File: src/rtl/uart_tx_ctrl.sv
// UART transmit frame controller: start bit, 8 LSB-first data bits from the serializer, optional parity, stop bit(s), idle gap.
// Build with UART_TX_PARITY_EN defined to include the parity bit; otherwise PAR_EN/PAR_TYP are ignored.
module uart_tx_ctrl #(
  parameter int unsigned STOP_BITS = 1,
  parameter int unsigned FRAME_GAP = 0
) (
  input  logic       CLK,
  input  logic       RST,
  input  logic [7:0] P_DATA,
  input  logic       Data_Valid,
  input  logic       PAR_EN,
  input  logic       PAR_TYP,
  input  logic       ser_data,
  input  logic       ser_done,
  output logic       ser_en,
  output logic       TX_OUT,
  output logic       Busy
);

  localparam int unsigned CNT_W    = 4;
  localparam int unsigned DATA_LEN = 8;

`ifdef UART_TX_PARITY_EN
  typedef enum logic [2:0] {IDLE, START, DATA, PARITY, STOP, GAP} state_t;
`else
  typedef enum logic [2:0] {IDLE, START, DATA, STOP, GAP} state_t;
`endif

  state_t             state_q, state_d;
  logic [CNT_W-1:0]   cnt_q, cnt_d;
  logic               ser_en_d, busy_d;
  logic               accept_c;

`ifdef UART_TX_PARITY_EN
  logic [7:0] data_q;
  logic       par_en_q, par_typ_q;
  logic       par_bit_c;

  assign par_bit_c = par_typ_q ? ~^data_q : ^data_q;

  // Frame options are captured only when a word is accepted
  always_ff @(posedge CLK or posedge RST) begin
    if (RST) begin
      data_q    <= '0;
      par_en_q  <= 1'b0;
      par_typ_q <= 1'b0;
    end else if (accept_c) begin
      data_q    <= P_DATA;
      par_en_q  <= PAR_EN;
      par_typ_q <= PAR_TYP;
    end
  end
`else
  logic unused_inputs;
  assign unused_inputs = ^{P_DATA, PAR_EN, PAR_TYP};
`endif

  always_ff @(posedge CLK or posedge RST) begin
    if (RST) begin
      state_q <= IDLE;
      cnt_q   <= '0;
      ser_en  <= 1'b0;
      Busy    <= 1'b0;
    end else begin
      state_q <= state_d;
      cnt_q   <= cnt_d;
      ser_en  <= ser_en_d;
      Busy    <= busy_d;
    end
  end

  // Next-state; one shared counter times DATA watchdog, STOP and GAP
  always_comb begin
    state_d  = state_q;
    cnt_d    = cnt_q;
    accept_c = 1'b0;
    case (state_q)
      IDLE: begin
        if (Data_Valid) begin
          accept_c = 1'b1;
          state_d  = START;
        end
      end
      START: begin
        cnt_d   = '0;
        state_d = DATA;
      end
      DATA: begin
        cnt_d = cnt_q + CNT_W'(1);
        if (ser_done) begin
          cnt_d = '0;
`ifdef UART_TX_PARITY_EN
          state_d = par_en_q ? PARITY : STOP;
`else
          state_d = STOP;
`endif
        end else if (cnt_q == CNT_W'(DATA_LEN - 1)) begin
          cnt_d   = '0;
          state_d = STOP;
        end
      end
`ifdef UART_TX_PARITY_EN
      PARITY: begin
        cnt_d   = '0;
        state_d = STOP;
      end
`endif
      STOP: begin
        cnt_d = cnt_q + CNT_W'(1);
        if (cnt_q == CNT_W'(STOP_BITS - 1)) begin
          cnt_d = '0;
          if (FRAME_GAP > 0) begin
            state_d = GAP;
          end else if (Data_Valid) begin
            accept_c = 1'b1;
            state_d  = START;
          end else begin
            state_d = IDLE;
          end
        end
      end
      GAP: begin
        cnt_d = cnt_q + CNT_W'(1);
        if (cnt_q == CNT_W'(FRAME_GAP - 1)) begin
          cnt_d   = '0;
          state_d = IDLE;
        end
      end
      default: begin
        cnt_d   = '0;
        state_d = IDLE;
      end
    endcase
    ser_en_d = (state_d == START) || (state_d == DATA);
    busy_d   = (state_d != IDLE);
  end

  // Line mux from registered state; reset forces IDLE and thus a high line
  always_comb begin
    TX_OUT = 1'b1;
    case (state_q)
      START:   TX_OUT = 1'b0;
      DATA:    TX_OUT = ser_data;
`ifdef UART_TX_PARITY_EN
      PARITY:  TX_OUT = par_bit_c;
`endif
      default: TX_OUT = 1'b1;
    endcase
  end

endmodule

File: config.mk
export PLATFORM = asap7
export DESIGN_NAME = uart_tx_ctrl
export DESIGN_NICKNAME = d
export VERILOG_FILES = /design/src/rtl/uart_tx_ctrl.sv
export SDC_FILE = /design/constraint.sdc
export NUM_CORES = 1
export LEC_CHECK = 0
export BUFFER_PORTS_ARGS = -buffer_cell BUFx2_ASAP7_75t_R
export CORE_UTILIZATION = 45
export CORNER = TC
export CTS_CLUSTER_DIAMETER = 8
export DETAILED_ROUTE_END_ITERATION = 12
export PLACE_DENSITY = 0.69
export SLEW_MARGIN = 5
export SYNTH_ARGS = -nofsm -noshare
export SYNTH_HDL_FRONTEND = slang
export SYNTH_SLANG_ARGS = --single-unit
File: constraint.sdc
# times in ps, capacitances in fF
create_clock -name CLK -period 290 [get_ports CLK]
set_input_delay 14.5 -clock CLK [delete_from_list [all_inputs] [get_ports CLK]]
set_output_delay 14.5 -clock CLK [all_outputs]
set_load 1 [all_outputs]
==> results of run 1 <==
==> per-stage QoR <==
stage | util, % | setup slack [ps] | power, mW
after detailed placement | 58.5 | 65.2 | 0.189
after global routing | 60.6 | 28.0 | 0.224
after CTS | 60.6 | 37.1 | 0.215
after floorplan | - | 72.0 | 0.175
after global placement | 58.5 | 66.6 | 0.188
final | 60.6 | 35.6 | 0.215
==> state kept, by name, indices dropped and copies added (netlist names) <==
register	cells
cnt_q	4
ser_en	1
state_q	3
Busy	1
==> repair_timing <==
action | in CTS | in global routing
resized for setup | 0 | 0
setup buffers | 0 | 0
hold endpoints to repair | 9 | 0
hold buffers | 1 | 0
==> layout by cell type, fill, tap and decap left out <==
master,n
AOI21x1,5
BUFx3,2
AO22x1,1
XOR2x2,1
OAI21x1,2
BUFx2,12
INVx1,8
DFFASRHQNx1,9
OA221x2,1
OR4x1,2
AND2x2,1
TIEHIx1,9
OR2x2,2
OR3x1,7
AND4x1,1
OA21x2,1
NOR3x1,1
AND4x2,1
AND3x1,1
NOR2x1,5
AO21x1,2
OA222x2,1
INVx5,1
OA211x2,1
NAND2x1,4
AOI211x1,1
==> cell families (layout without fill, tap and decap cells) <==
family | count (synthesis) | after routing | share of synthesized area (%)
simple gates | 25 | 25 | 27.1
compound gates | 15 | 15 | 22.3
buf+inv | 11 | 23 | 8.63
flops | 9 | 9 | 39.6
other cells | 1 | 9 | 0.508
xor+xnor | 1 | 1 | 1.86
==> power breakdown <==
part	internal (mW)	total, mW	switching [mW]
registers	0.0541	0.0760	0.0218
logic	0.0590	0.113	0.0535
clock network	0.0139	0.0263	0.0124
total	0.127	0.215	0.0877
==> routing by layer <==
metal / vias to the layer above / GRT usage [%] / share of wire (%)
M2: 334 / 10.6 / 39
M1: 244 / - / -
M3: 27 / 9.23 / 49
M6: 0 / 0 / 0
M5: 0 / 3.44 / 6.2
M4: 8 / 0.714 / 5.5
M7: - / 0 / 0
==> final timing paths <==
kind	to	start	slack [ps]
worst min register to register	cnt_q[3]	cnt_q[3]	64
worst max-delay path	TX_OUT	state_q[1]	36
worst min-delay path	cnt_q[0]	RST	4
worst max register to register	cnt_q[3]	state_q[1]	69
min in group CLK	cnt_q[2]	ser_done	19
max in group asynchronous	state_q[1]	RST	266
==> cell type report <==
cell class,count,area [um2]
Timing Repair Buffer,10,0.758
Multi-Input combinational cell,41,4.42
Tie cell,9,0.394
Inverter,9,0.452
Sequential cell,9,3.41
Tap cell,30,0.875
Clock buffer,4,0.292
Fill cell,111,6.90
==> worst max-delay path: cells and delay by family (launching register included) <==
| kind | cells | cell delay [ps] |
|---|---|---|
| AND/OR/NAND/NOR | 1 | 30 |
| buffers and inverters | 2 | 58 |
| AO/OA/AOI/OAI | 1 | 21 |
| flip-flops | 1 | 91 |
==> results.py, run 1 <==
metrics = {
    "run_status": {
        "status": "completed",
    },
    "grt": {
        "grt_pass1_vias": 574,
        "track_usage_pct": 4.86,
        "grt_overflow": 0,
        "grt_pass1_wl_um": 247,
        "grt_start_max_net_pins": 10,
    },
    "clocking": {
        "clk_pin_slew_ps": 18,
        "cts_tree": "done",
        "clock-root-buffer": "BUFx2",
        "clockBufferDepth": 2,
        "clkLatencyLatePin_ps": 39,
        "cts_made_buffers": 3,
        "cts.sinks": 9,
        "h-tree-depth": 1,
    },
    "setup_path": {
        "cp-end-kind": "output pin",
        "rr_worst_depth": 4,
        "crit_type": "reg2out",
        "cp.required_ps": 276,
        "crit_chain": "BUFx3, OR3x1, AO21x1, BUFx2",
        "arrival_ps": 240,
        "cp_max_fo": 8,
        "critPathLaunchType": "register",
        "slowest_delay_ps": 91,
        "worst_path_max_delay_cell": "DFFASRHQNx1",
    },
    "placed_design": {
        "dp_cells": 107,
        "place.gp.congestion": 0.462,
        "dp_hpwl_um": 115,
        "postPlaceCellArea_um2": 10.2,
        "port_buffers": 7,
    },
    "timing": {
        "tightest_slew_ps": 81.1,
        "finalSetupViolations": 0,
        "fmax_ghz": 3.93,
        "slew_headroom_pct": 74.7,
        "clock_skew_ps": 2.26,
        "hold_slack_ps": 4.28,
        "grt_setup_unrepaired": "false",
        "hold_violations": 0,
        "finalCritPeriodShare_pct": 87.7,
        "period_needed_ps": 254,
        "setup_tns_ps": 0,
        "maxSlewViolCount": 0,
    },
    "detailed_routing": {
        "route.m4.wl_um": 8,
        "m2_length_um": 57,
        "ant_nets": 0,
        "drt-pass1-iter-count": 2,
        "num_vias": 613,
        "drt-initial-drc-count": 11,
        "routed_wl_um": 146,
        "via_per_inst": 5.47,
        "avgRoutedWirePerCell_um": 1.30,
        "dr_wl_m3_um": 71,
        "drc": 0,
    },
    "synth": {
        "synth.ff_latch_count": 9,
        "syn_inst": 62,
        "netlist_area_um2": 8.62,
        "yosysSeqAreaShare_pct": 39.6,
        "synth_common_cells": "DFFASRHQNx1, INVx1, OR3x1",
        "synth_area_leader_cell": "DFFASRHQNx1",
        "synth.most_common_cell": "DFFASRHQNx1",
        "synth_cell_types": 25,
        "ys_async_sr_fraction_pct": 100,
        "netlist_top_cells_area": "DFFASRHQNx1, OR3x1, AOI21x1, NOR2x1, INVx1",
        "yosys_warnings": 1,
        "netlist.area_leader.share_pct": 39.6,
        "synthFlopType": "DFFASRHQNx1",
        "avgSynthCellArea_um2": 0.139,
    },
    "job": {
        "cap_violations": 0,
    },
    "final_layout": {
        "n_antenna_cell": 0,
        "finalInstanceArea_um2": 10.6,
        "nets": 98,
        "syn_to_final_growth_pct": 23.0,
        "drive_gt1_share_pct": 29.3,
        "fin_cells": 112,
    },
    "floorplanning": {
        "ios": 18,
        "start_util_pct": 49.3,
        "core-area_um2": 17.5,
        "die_area_um2": 40.6,
        "die_x_um": 6.38,
        "die_y_um": 6.38,
        "placementRows": 15,
    },
    "power_and_ir_drop": {
        "power.leakage_nw": 6.59,
        "peakVddDrop_v": 0.00548,
        "power.density_nw_per_um2": 20300,
    },
    "min_path": {
        "min_path_type": "in2async",
    },
}
No activity file was read; power rests on OpenSTA's default activity.
==> run 2, diff against run 1 <==
--- a/config.mk
+++ b/config.mk
@@ -12,2 +12,3 @@
 export DETAILED_ROUTE_END_ITERATION = 12
+export HOLD_SLACK_MARGIN = 5.0
 export PLACE_DENSITY = 0.69
--- a/constraint.sdc
+++ b/constraint.sdc
@@ -4,2 +4,2 @@
 set_output_delay 14.5 -clock CLK [all_outputs]
-set_load 1 [all_outputs]
+set_load 0.5 [all_outputs]
==> results.py, run 2 (synthesis results as in run 1) <==
metrics = {
    "run_status": {
        "status": "completed",
    },
    "timing": {
        "hold_slack_ps": 18.8,
        "fmax_ghz": 3.95,
        "setup_tns_ps": 0,
        "maxSlewViolCount": 0,
        "slew_headroom_pct": 74.7,
        "tightest_slew_ps": 81.1,
        "clock_skew_ps": 2.27,
        "finalSetupViolations": 0,
        "grt_setup_unrepaired": "false",
        "period_needed_ps": 253,
        "finalCritPeriodShare_pct": 87.3,
        "hold_violations": 0,
    },
    "min_path": {
        "min_path_type": "in2reg",
        "min_to": "cnt_q[2]",
        "worstHoldPathCells": 4,
        "hold_start": "ser_done",
    },
    "final_layout": {
        "postLayoutCoreUtil_pct": 61.0,
        "n_antenna_cell": 0,
        "fin_cells": 113,
        "largest_registers": "cnt_q (4), state_q (3)",
        "multi_input_area_um2": 4.42,
        "final_common_cell": "BUFx2",
        "drive_gt1_share_pct": 30.1,
        "largest_register": "cnt_q",
        "largest_reg_flops": 4,
        "seq_area_um2": 3.41,
        "syn_to_final_growth_pct": 23.9,
        "nFillCells": 111,
        "nets": 99,
        "layout_common_cells": "BUFx2, DFFASRHQNx1, TIEHIx1",
    },
    "clocking": {
        "cts.sinks": 9,
        "clockBufferDepth": 2,
        "cts_setup_buffers": 0,
        "h-tree-depth": 1,
        "clkLatencyLatePin_ps": 39,
        "cts_tree": "done",
        "cts_made_buffers": 3,
        "clock-root-buffer": "BUFx2",
        "clk_pin_slew_ps": 18,
    },
    "setup_path": {
        "cp_max_fo": 8,
        "cp-end-kind": "output pin",
        "r2r_setup_slack_ps": 69,
        "r2r-start": "state_q[1]",
        "r2r-end": "cnt_q[3]",
        "arrival_ps": 239,
        "cp.required_ps": 276,
        "crit_start": "state_q[1]",
        "slowest_delay_ps": 91,
        "crit_type": "reg2out",
        "worst_path_max_delay_cell": "DFFASRHQNx1",
        "critPathLaunchType": "register",
        "crit_buf_inv": 2,
        "rr_worst_depth": 4,
        "crit_chain": "BUFx3, OR3x1, AO21x1, BUFx2",
        "cp_top_family": "flip-flops",
    },
    "floorplanning": {
        "die_area_um2": 40.6,
        "core-area_um2": 17.5,
        "die_y_um": 6.38,
        "die_x_um": 6.38,
        "start_util_pct": 49.3,
        "ios": 18,
        "placementRows": 15,
    },
    "grt": {
        "grt_pass1_vias": 574,
        "track_usage_pct": 4.86,
        "grt_start_max_net_pins": 10,
        "grt_overflow": 0,
        "grt_pass1_wl_um": 247,
    },
    "detailed_routing": {
        "routed_wl_um": 147,
        "drt-pass1-iter-count": 2,
        "drt-initial-drc-count": 10,
        "drc": 0,
        "via_per_inst": 5.49,
        "avgRoutedWirePerCell_um": 1.30,
        "num_vias": 620,
        "ant_nets": 0,
    },
    "placed_design": {
        "port_buffers": 7,
        "dp_cells": 107,
        "dp_hpwl_um": 115,
        "place.gp.congestion": 0.462,
    },
    "power_and_ir_drop": {
        "power.density_nw_per_um2": 20000,
        "power.leakage_nw": 6.66,
        "peakVddDrop_v": 0.00548,
    },
    "job": {
        "cap_violations": 0,
    },
}
run 2: cell type report:
| cell class | count | share of cell area, % |
|---|---|---|
| Clock buffer | 4 | 2.73 |
| Inverter | 9 | 4.23 |
| Multi-Input combinational cell | 41 | 41.4 |
| Sequential cell | 9 | 32.0 |
| Tap cell | 30 | 8.20 |
| Tie cell | 9 | 3.69 |
| Timing Repair Buffer | 11 | 7.79 |
run 2: report_power, final:
group / internal, mW / switching, mW
logic: 0.0592 / 0.0524
registers: 0.0541 / 0.0218
clock network: 0.0139 / 0.0124
run 2: worst register-to-register path, stage by stage, from the launching register on:
cell and delay [ps]:
DFFASRHQNx1 91, OR2x2 40, OR3x1 32, AO22x1 32, OAI21x1 9
run 2: worst max path at each step:
| stage | to | slack [ps] | cells after the start |
|---|---|---|---|
| final | TX_OUT | 37 | 4 |
| after global placement | cnt_q[3] | 67 | 4 |
| after floorplan | cnt_q[3] | 72 | 5 |
| after detailed placement | cnt_q[3] | 65 | 4 |
| after CTS | TX_OUT | 38 | 4 |
| after global routing | TX_OUT | 29 | 4 |
run 2: stage by stage:
step                      setup slack [ps]  power [mW]  cell area (um2)
after floorplan                       72.0       0.174             8.97
after global placement                66.6       0.187             10.2
after detailed placement              65.2       0.188             10.2
after CTS                             38.2       0.214             10.6
after global routing                  29.1       0.224             10.7
final                                 36.7       0.214             10.7
run 2: routing by layer:
layer | routed length [um] | track usage, % | vias up | part of all wire, %
M7 | 0 | 0 | - | 0
M6 | 0 | 0 | 0 | 0
M5 | 9 | 3.44 | 0 | 6.1
M4 | 8 | 0.714 | 8 | 5.4
M3 | 71 | 9.23 | 25 | 48
M2 | 58 | 10.6 | 341 | 39
M1 | - | - | 246 | -
run 2: repair_timing:
action,in CTS,in global routing
gates resized for setup,0,0
hold buffers,1,1
endpoints found under the hold margin,9,3
endpoints found under the setup margin,0,0
==> run 3, diff against run 2 <==
- PLACE_DENSITY: 0.69 -> 0.71
- clock period: 290 -> 203 ps (I/O delays scaled with it)
==> results.py, run 3 (synthesis results as in run 1) <==
metrics = {
    "placed_design": {
        "dp_hpwl_um": 117,
        "port_buffers": 7,
        "dp_cells": 114,
        "place.gp.congestion": 0.461,
    },
    "floorplanning": {
        "die_y_um": 6.38,
        "ios": 18,
        "core-area_um2": 17.5,
        "die_x_um": 6.38,
        "die_area_um2": 40.6,
        "placementRows": 15,
        "start_util_pct": 49.3,
    },
    "grt": {
        "grt_overflow": 0,
        "grt_pass1_wl_um": 255,
        "grt_start_max_net_pins": 10,
        "grt_pass1_vias": 620,
        "track_usage_pct": 4.91,
    },
    "timing": {
        "timing.final.ws_setup_ps": -5.46,
        "fmax_ghz": 4.80,
        "hold_slack_ps": 14.6,
        "hold_violations": 0,
        "finalCritPeriodShare_pct": 103,
        "grt_setup_unrepaired": "true",
        "period_needed_ps": 208,
        "clock_skew_ps": 2.24,
        "finalSetupViolations": 4,
        "tightest_slew_ps": 71.0,
        "maxSlewViolCount": 0,
        "slew_headroom_pct": 77.8,
    },
    "min_path": {
        "hold_start": "ser_done",
        "worstHoldPathCells": 4,
        "min_path_type": "in2reg",
        "min_to": "cnt_q[2]",
    },
    "setup_path": {
        "arrival_ps": 198,
        "cp.required_ps": 193,
        "rr_worst_depth": 5,
        "r2r-start": "state_q[1]",
        "crit_top_cell": "BUFx3",
        "crit_buf_inv": 2,
        "r2r_setup_slack_ps": -5,
        "cp_max_fo": 4,
        "cp_top_family": "flip-flops",
        "r2r-end": "cnt_q[3]",
        "slowest_delay_ps": 65,
        "cp-end-kind": "output pin",
        "crit_type": "reg2out",
        "critPathLaunchType": "register",
        "worst_path_max_delay_cell": "DFFASRHQNx1",
        "crit_chain": "BUFx3, OR3x1, AO21x1, BUFx3",
    },
    "run_status": {
        "failed_checks": "setup timing",
        "status": "complete, but fails checks",
    },
    "final_layout": {
        "fin_cells": 126,
        "n_antenna_cell": 0,
        "largest_register": "cnt_q",
        "largest_registers": "cnt_q (4), state_q (3)",
        "nets": 112,
        "syn_to_final_growth_pct": 39.4,
        "drive_gt1_share_pct": 41.7,
        "largest_reg_flops": 4,
        "final_common_cell": "BUFx3",
        "layout_common_cells": "BUFx3, BUFx2, DFFASRHQNx1, TIEHIx1, INVx1",
    },
    "detailed_routing": {
        "drt-pass1-iter-count": 2,
        "ant_nets": 0,
        "drc": 0,
        "routed_wl_um": 153,
        "via_per_inst": 5.59,
        "num_vias": 704,
        "drt-initial-drc-count": 14,
        "avgRoutedWirePerCell_um": 1.21,
    },
    "power_and_ir_drop": {
        "power.leakage_nw": 9.00,
        "peakVddDrop_v": 0.00718,
        "power.density_nw_per_um2": 28800,
    },
    "clocking": {
        "clockBufferDepth": 2,
        "clk_pin_slew_ps": 17,
        "clock-root-buffer": "BUFx2",
        "cts_made_buffers": 3,
        "cts_tree": "done",
        "h-tree-depth": 1,
        "cts.sinks": 9,
        "clkLatencyLatePin_ps": 38,
    },
    "job": {
        "cap_violations": 0,
    },
}
run 3: cell types whose count changed in the layout (fill, tap and decap cells not counted), sizes merged:
| cell | before | now |
|---|---|---|
| BUF | 15 | 28 |
run 3: worst max-delay path by stage:
stage	from	endpoint	slack, ps	cells past startpoint
after floorplan	state_q[1]	cnt_q[3]	-12	5
after global routing	state_q[1]	TX_OUT	-11	4
final	state_q[1]	TX_OUT	-5	4
after CTS	state_q[1]	TX_OUT	-5	4
after global placement	state_q[1]	cnt_q[3]	-5	4
after detailed placement	state_q[1]	cnt_q[3]	-5	4
run 3: area by class of cell:
cell class	instances	area (um2)
sequential	9	3.41
multi-input combinational	41	4.55
clock buffer	4	0.292
tap	30	0.875
fill	102	5.48
timing repair buffer	24	2.04
inverter	9	0.452
tie	9	0.394
run 3: where the power goes:
part           leakage [nW]  internal [mW]  switching [mW]  total [mW]
combinational          7.19          0.117          0.0985       0.216
clock                 0.273         0.0199          0.0170      0.0369
sequential             1.54         0.0773          0.0167      0.0939
total                  9.00          0.214           0.132       0.346
run 3: timing repair:
| item | CTS | global route |
|---|---|---|
| hold endpoints to repair | 9 | 0 |
| pin swaps | 4 | 5 |
| setup buffers | 6 | 0 |
| resized for setup | 1 | 1 |
| hold buffers | 2 | 0 |
| endpoints found under the setup margin | 5 | 5 |
run 3: worst min-delay path, stage by stage:
cell and delay, ps:
BUFx2 18, AOI21x1 11, OAI21x1 17, AOI211x1 10
run 3: per-layer routing:
layer	wire (um)	global-route usage [%]	vias to the layer above
M6	0	0	0
M7	0	0	-
M5	8	2.92	0
M4	12	0.612	9
M1	-	-	272
M2	55	11.3	382
M3	76	9.31	41
run 3: per-stage QoR:
stage / area [um2] / power, mW / setup slack, ps / util, % / TNS, ps
after floorplan: 9.00 / 0.250 / -11.5 / - / -13.3
after global placement: 10.9 / 0.290 / -4.92 / 62.5 / -9.95
after detailed placement: 10.9 / 0.291 / -5.39 / 62.5 / -8.18
after CTS: 11.9 / 0.344 / -5.05 / 68.1 / -6.79
after global routing: 12.0 / 0.359 / -10.9 / 68.7 / -29.8
final: 12.0 / 0.346 / -5.46 / 68.7 / -12.4
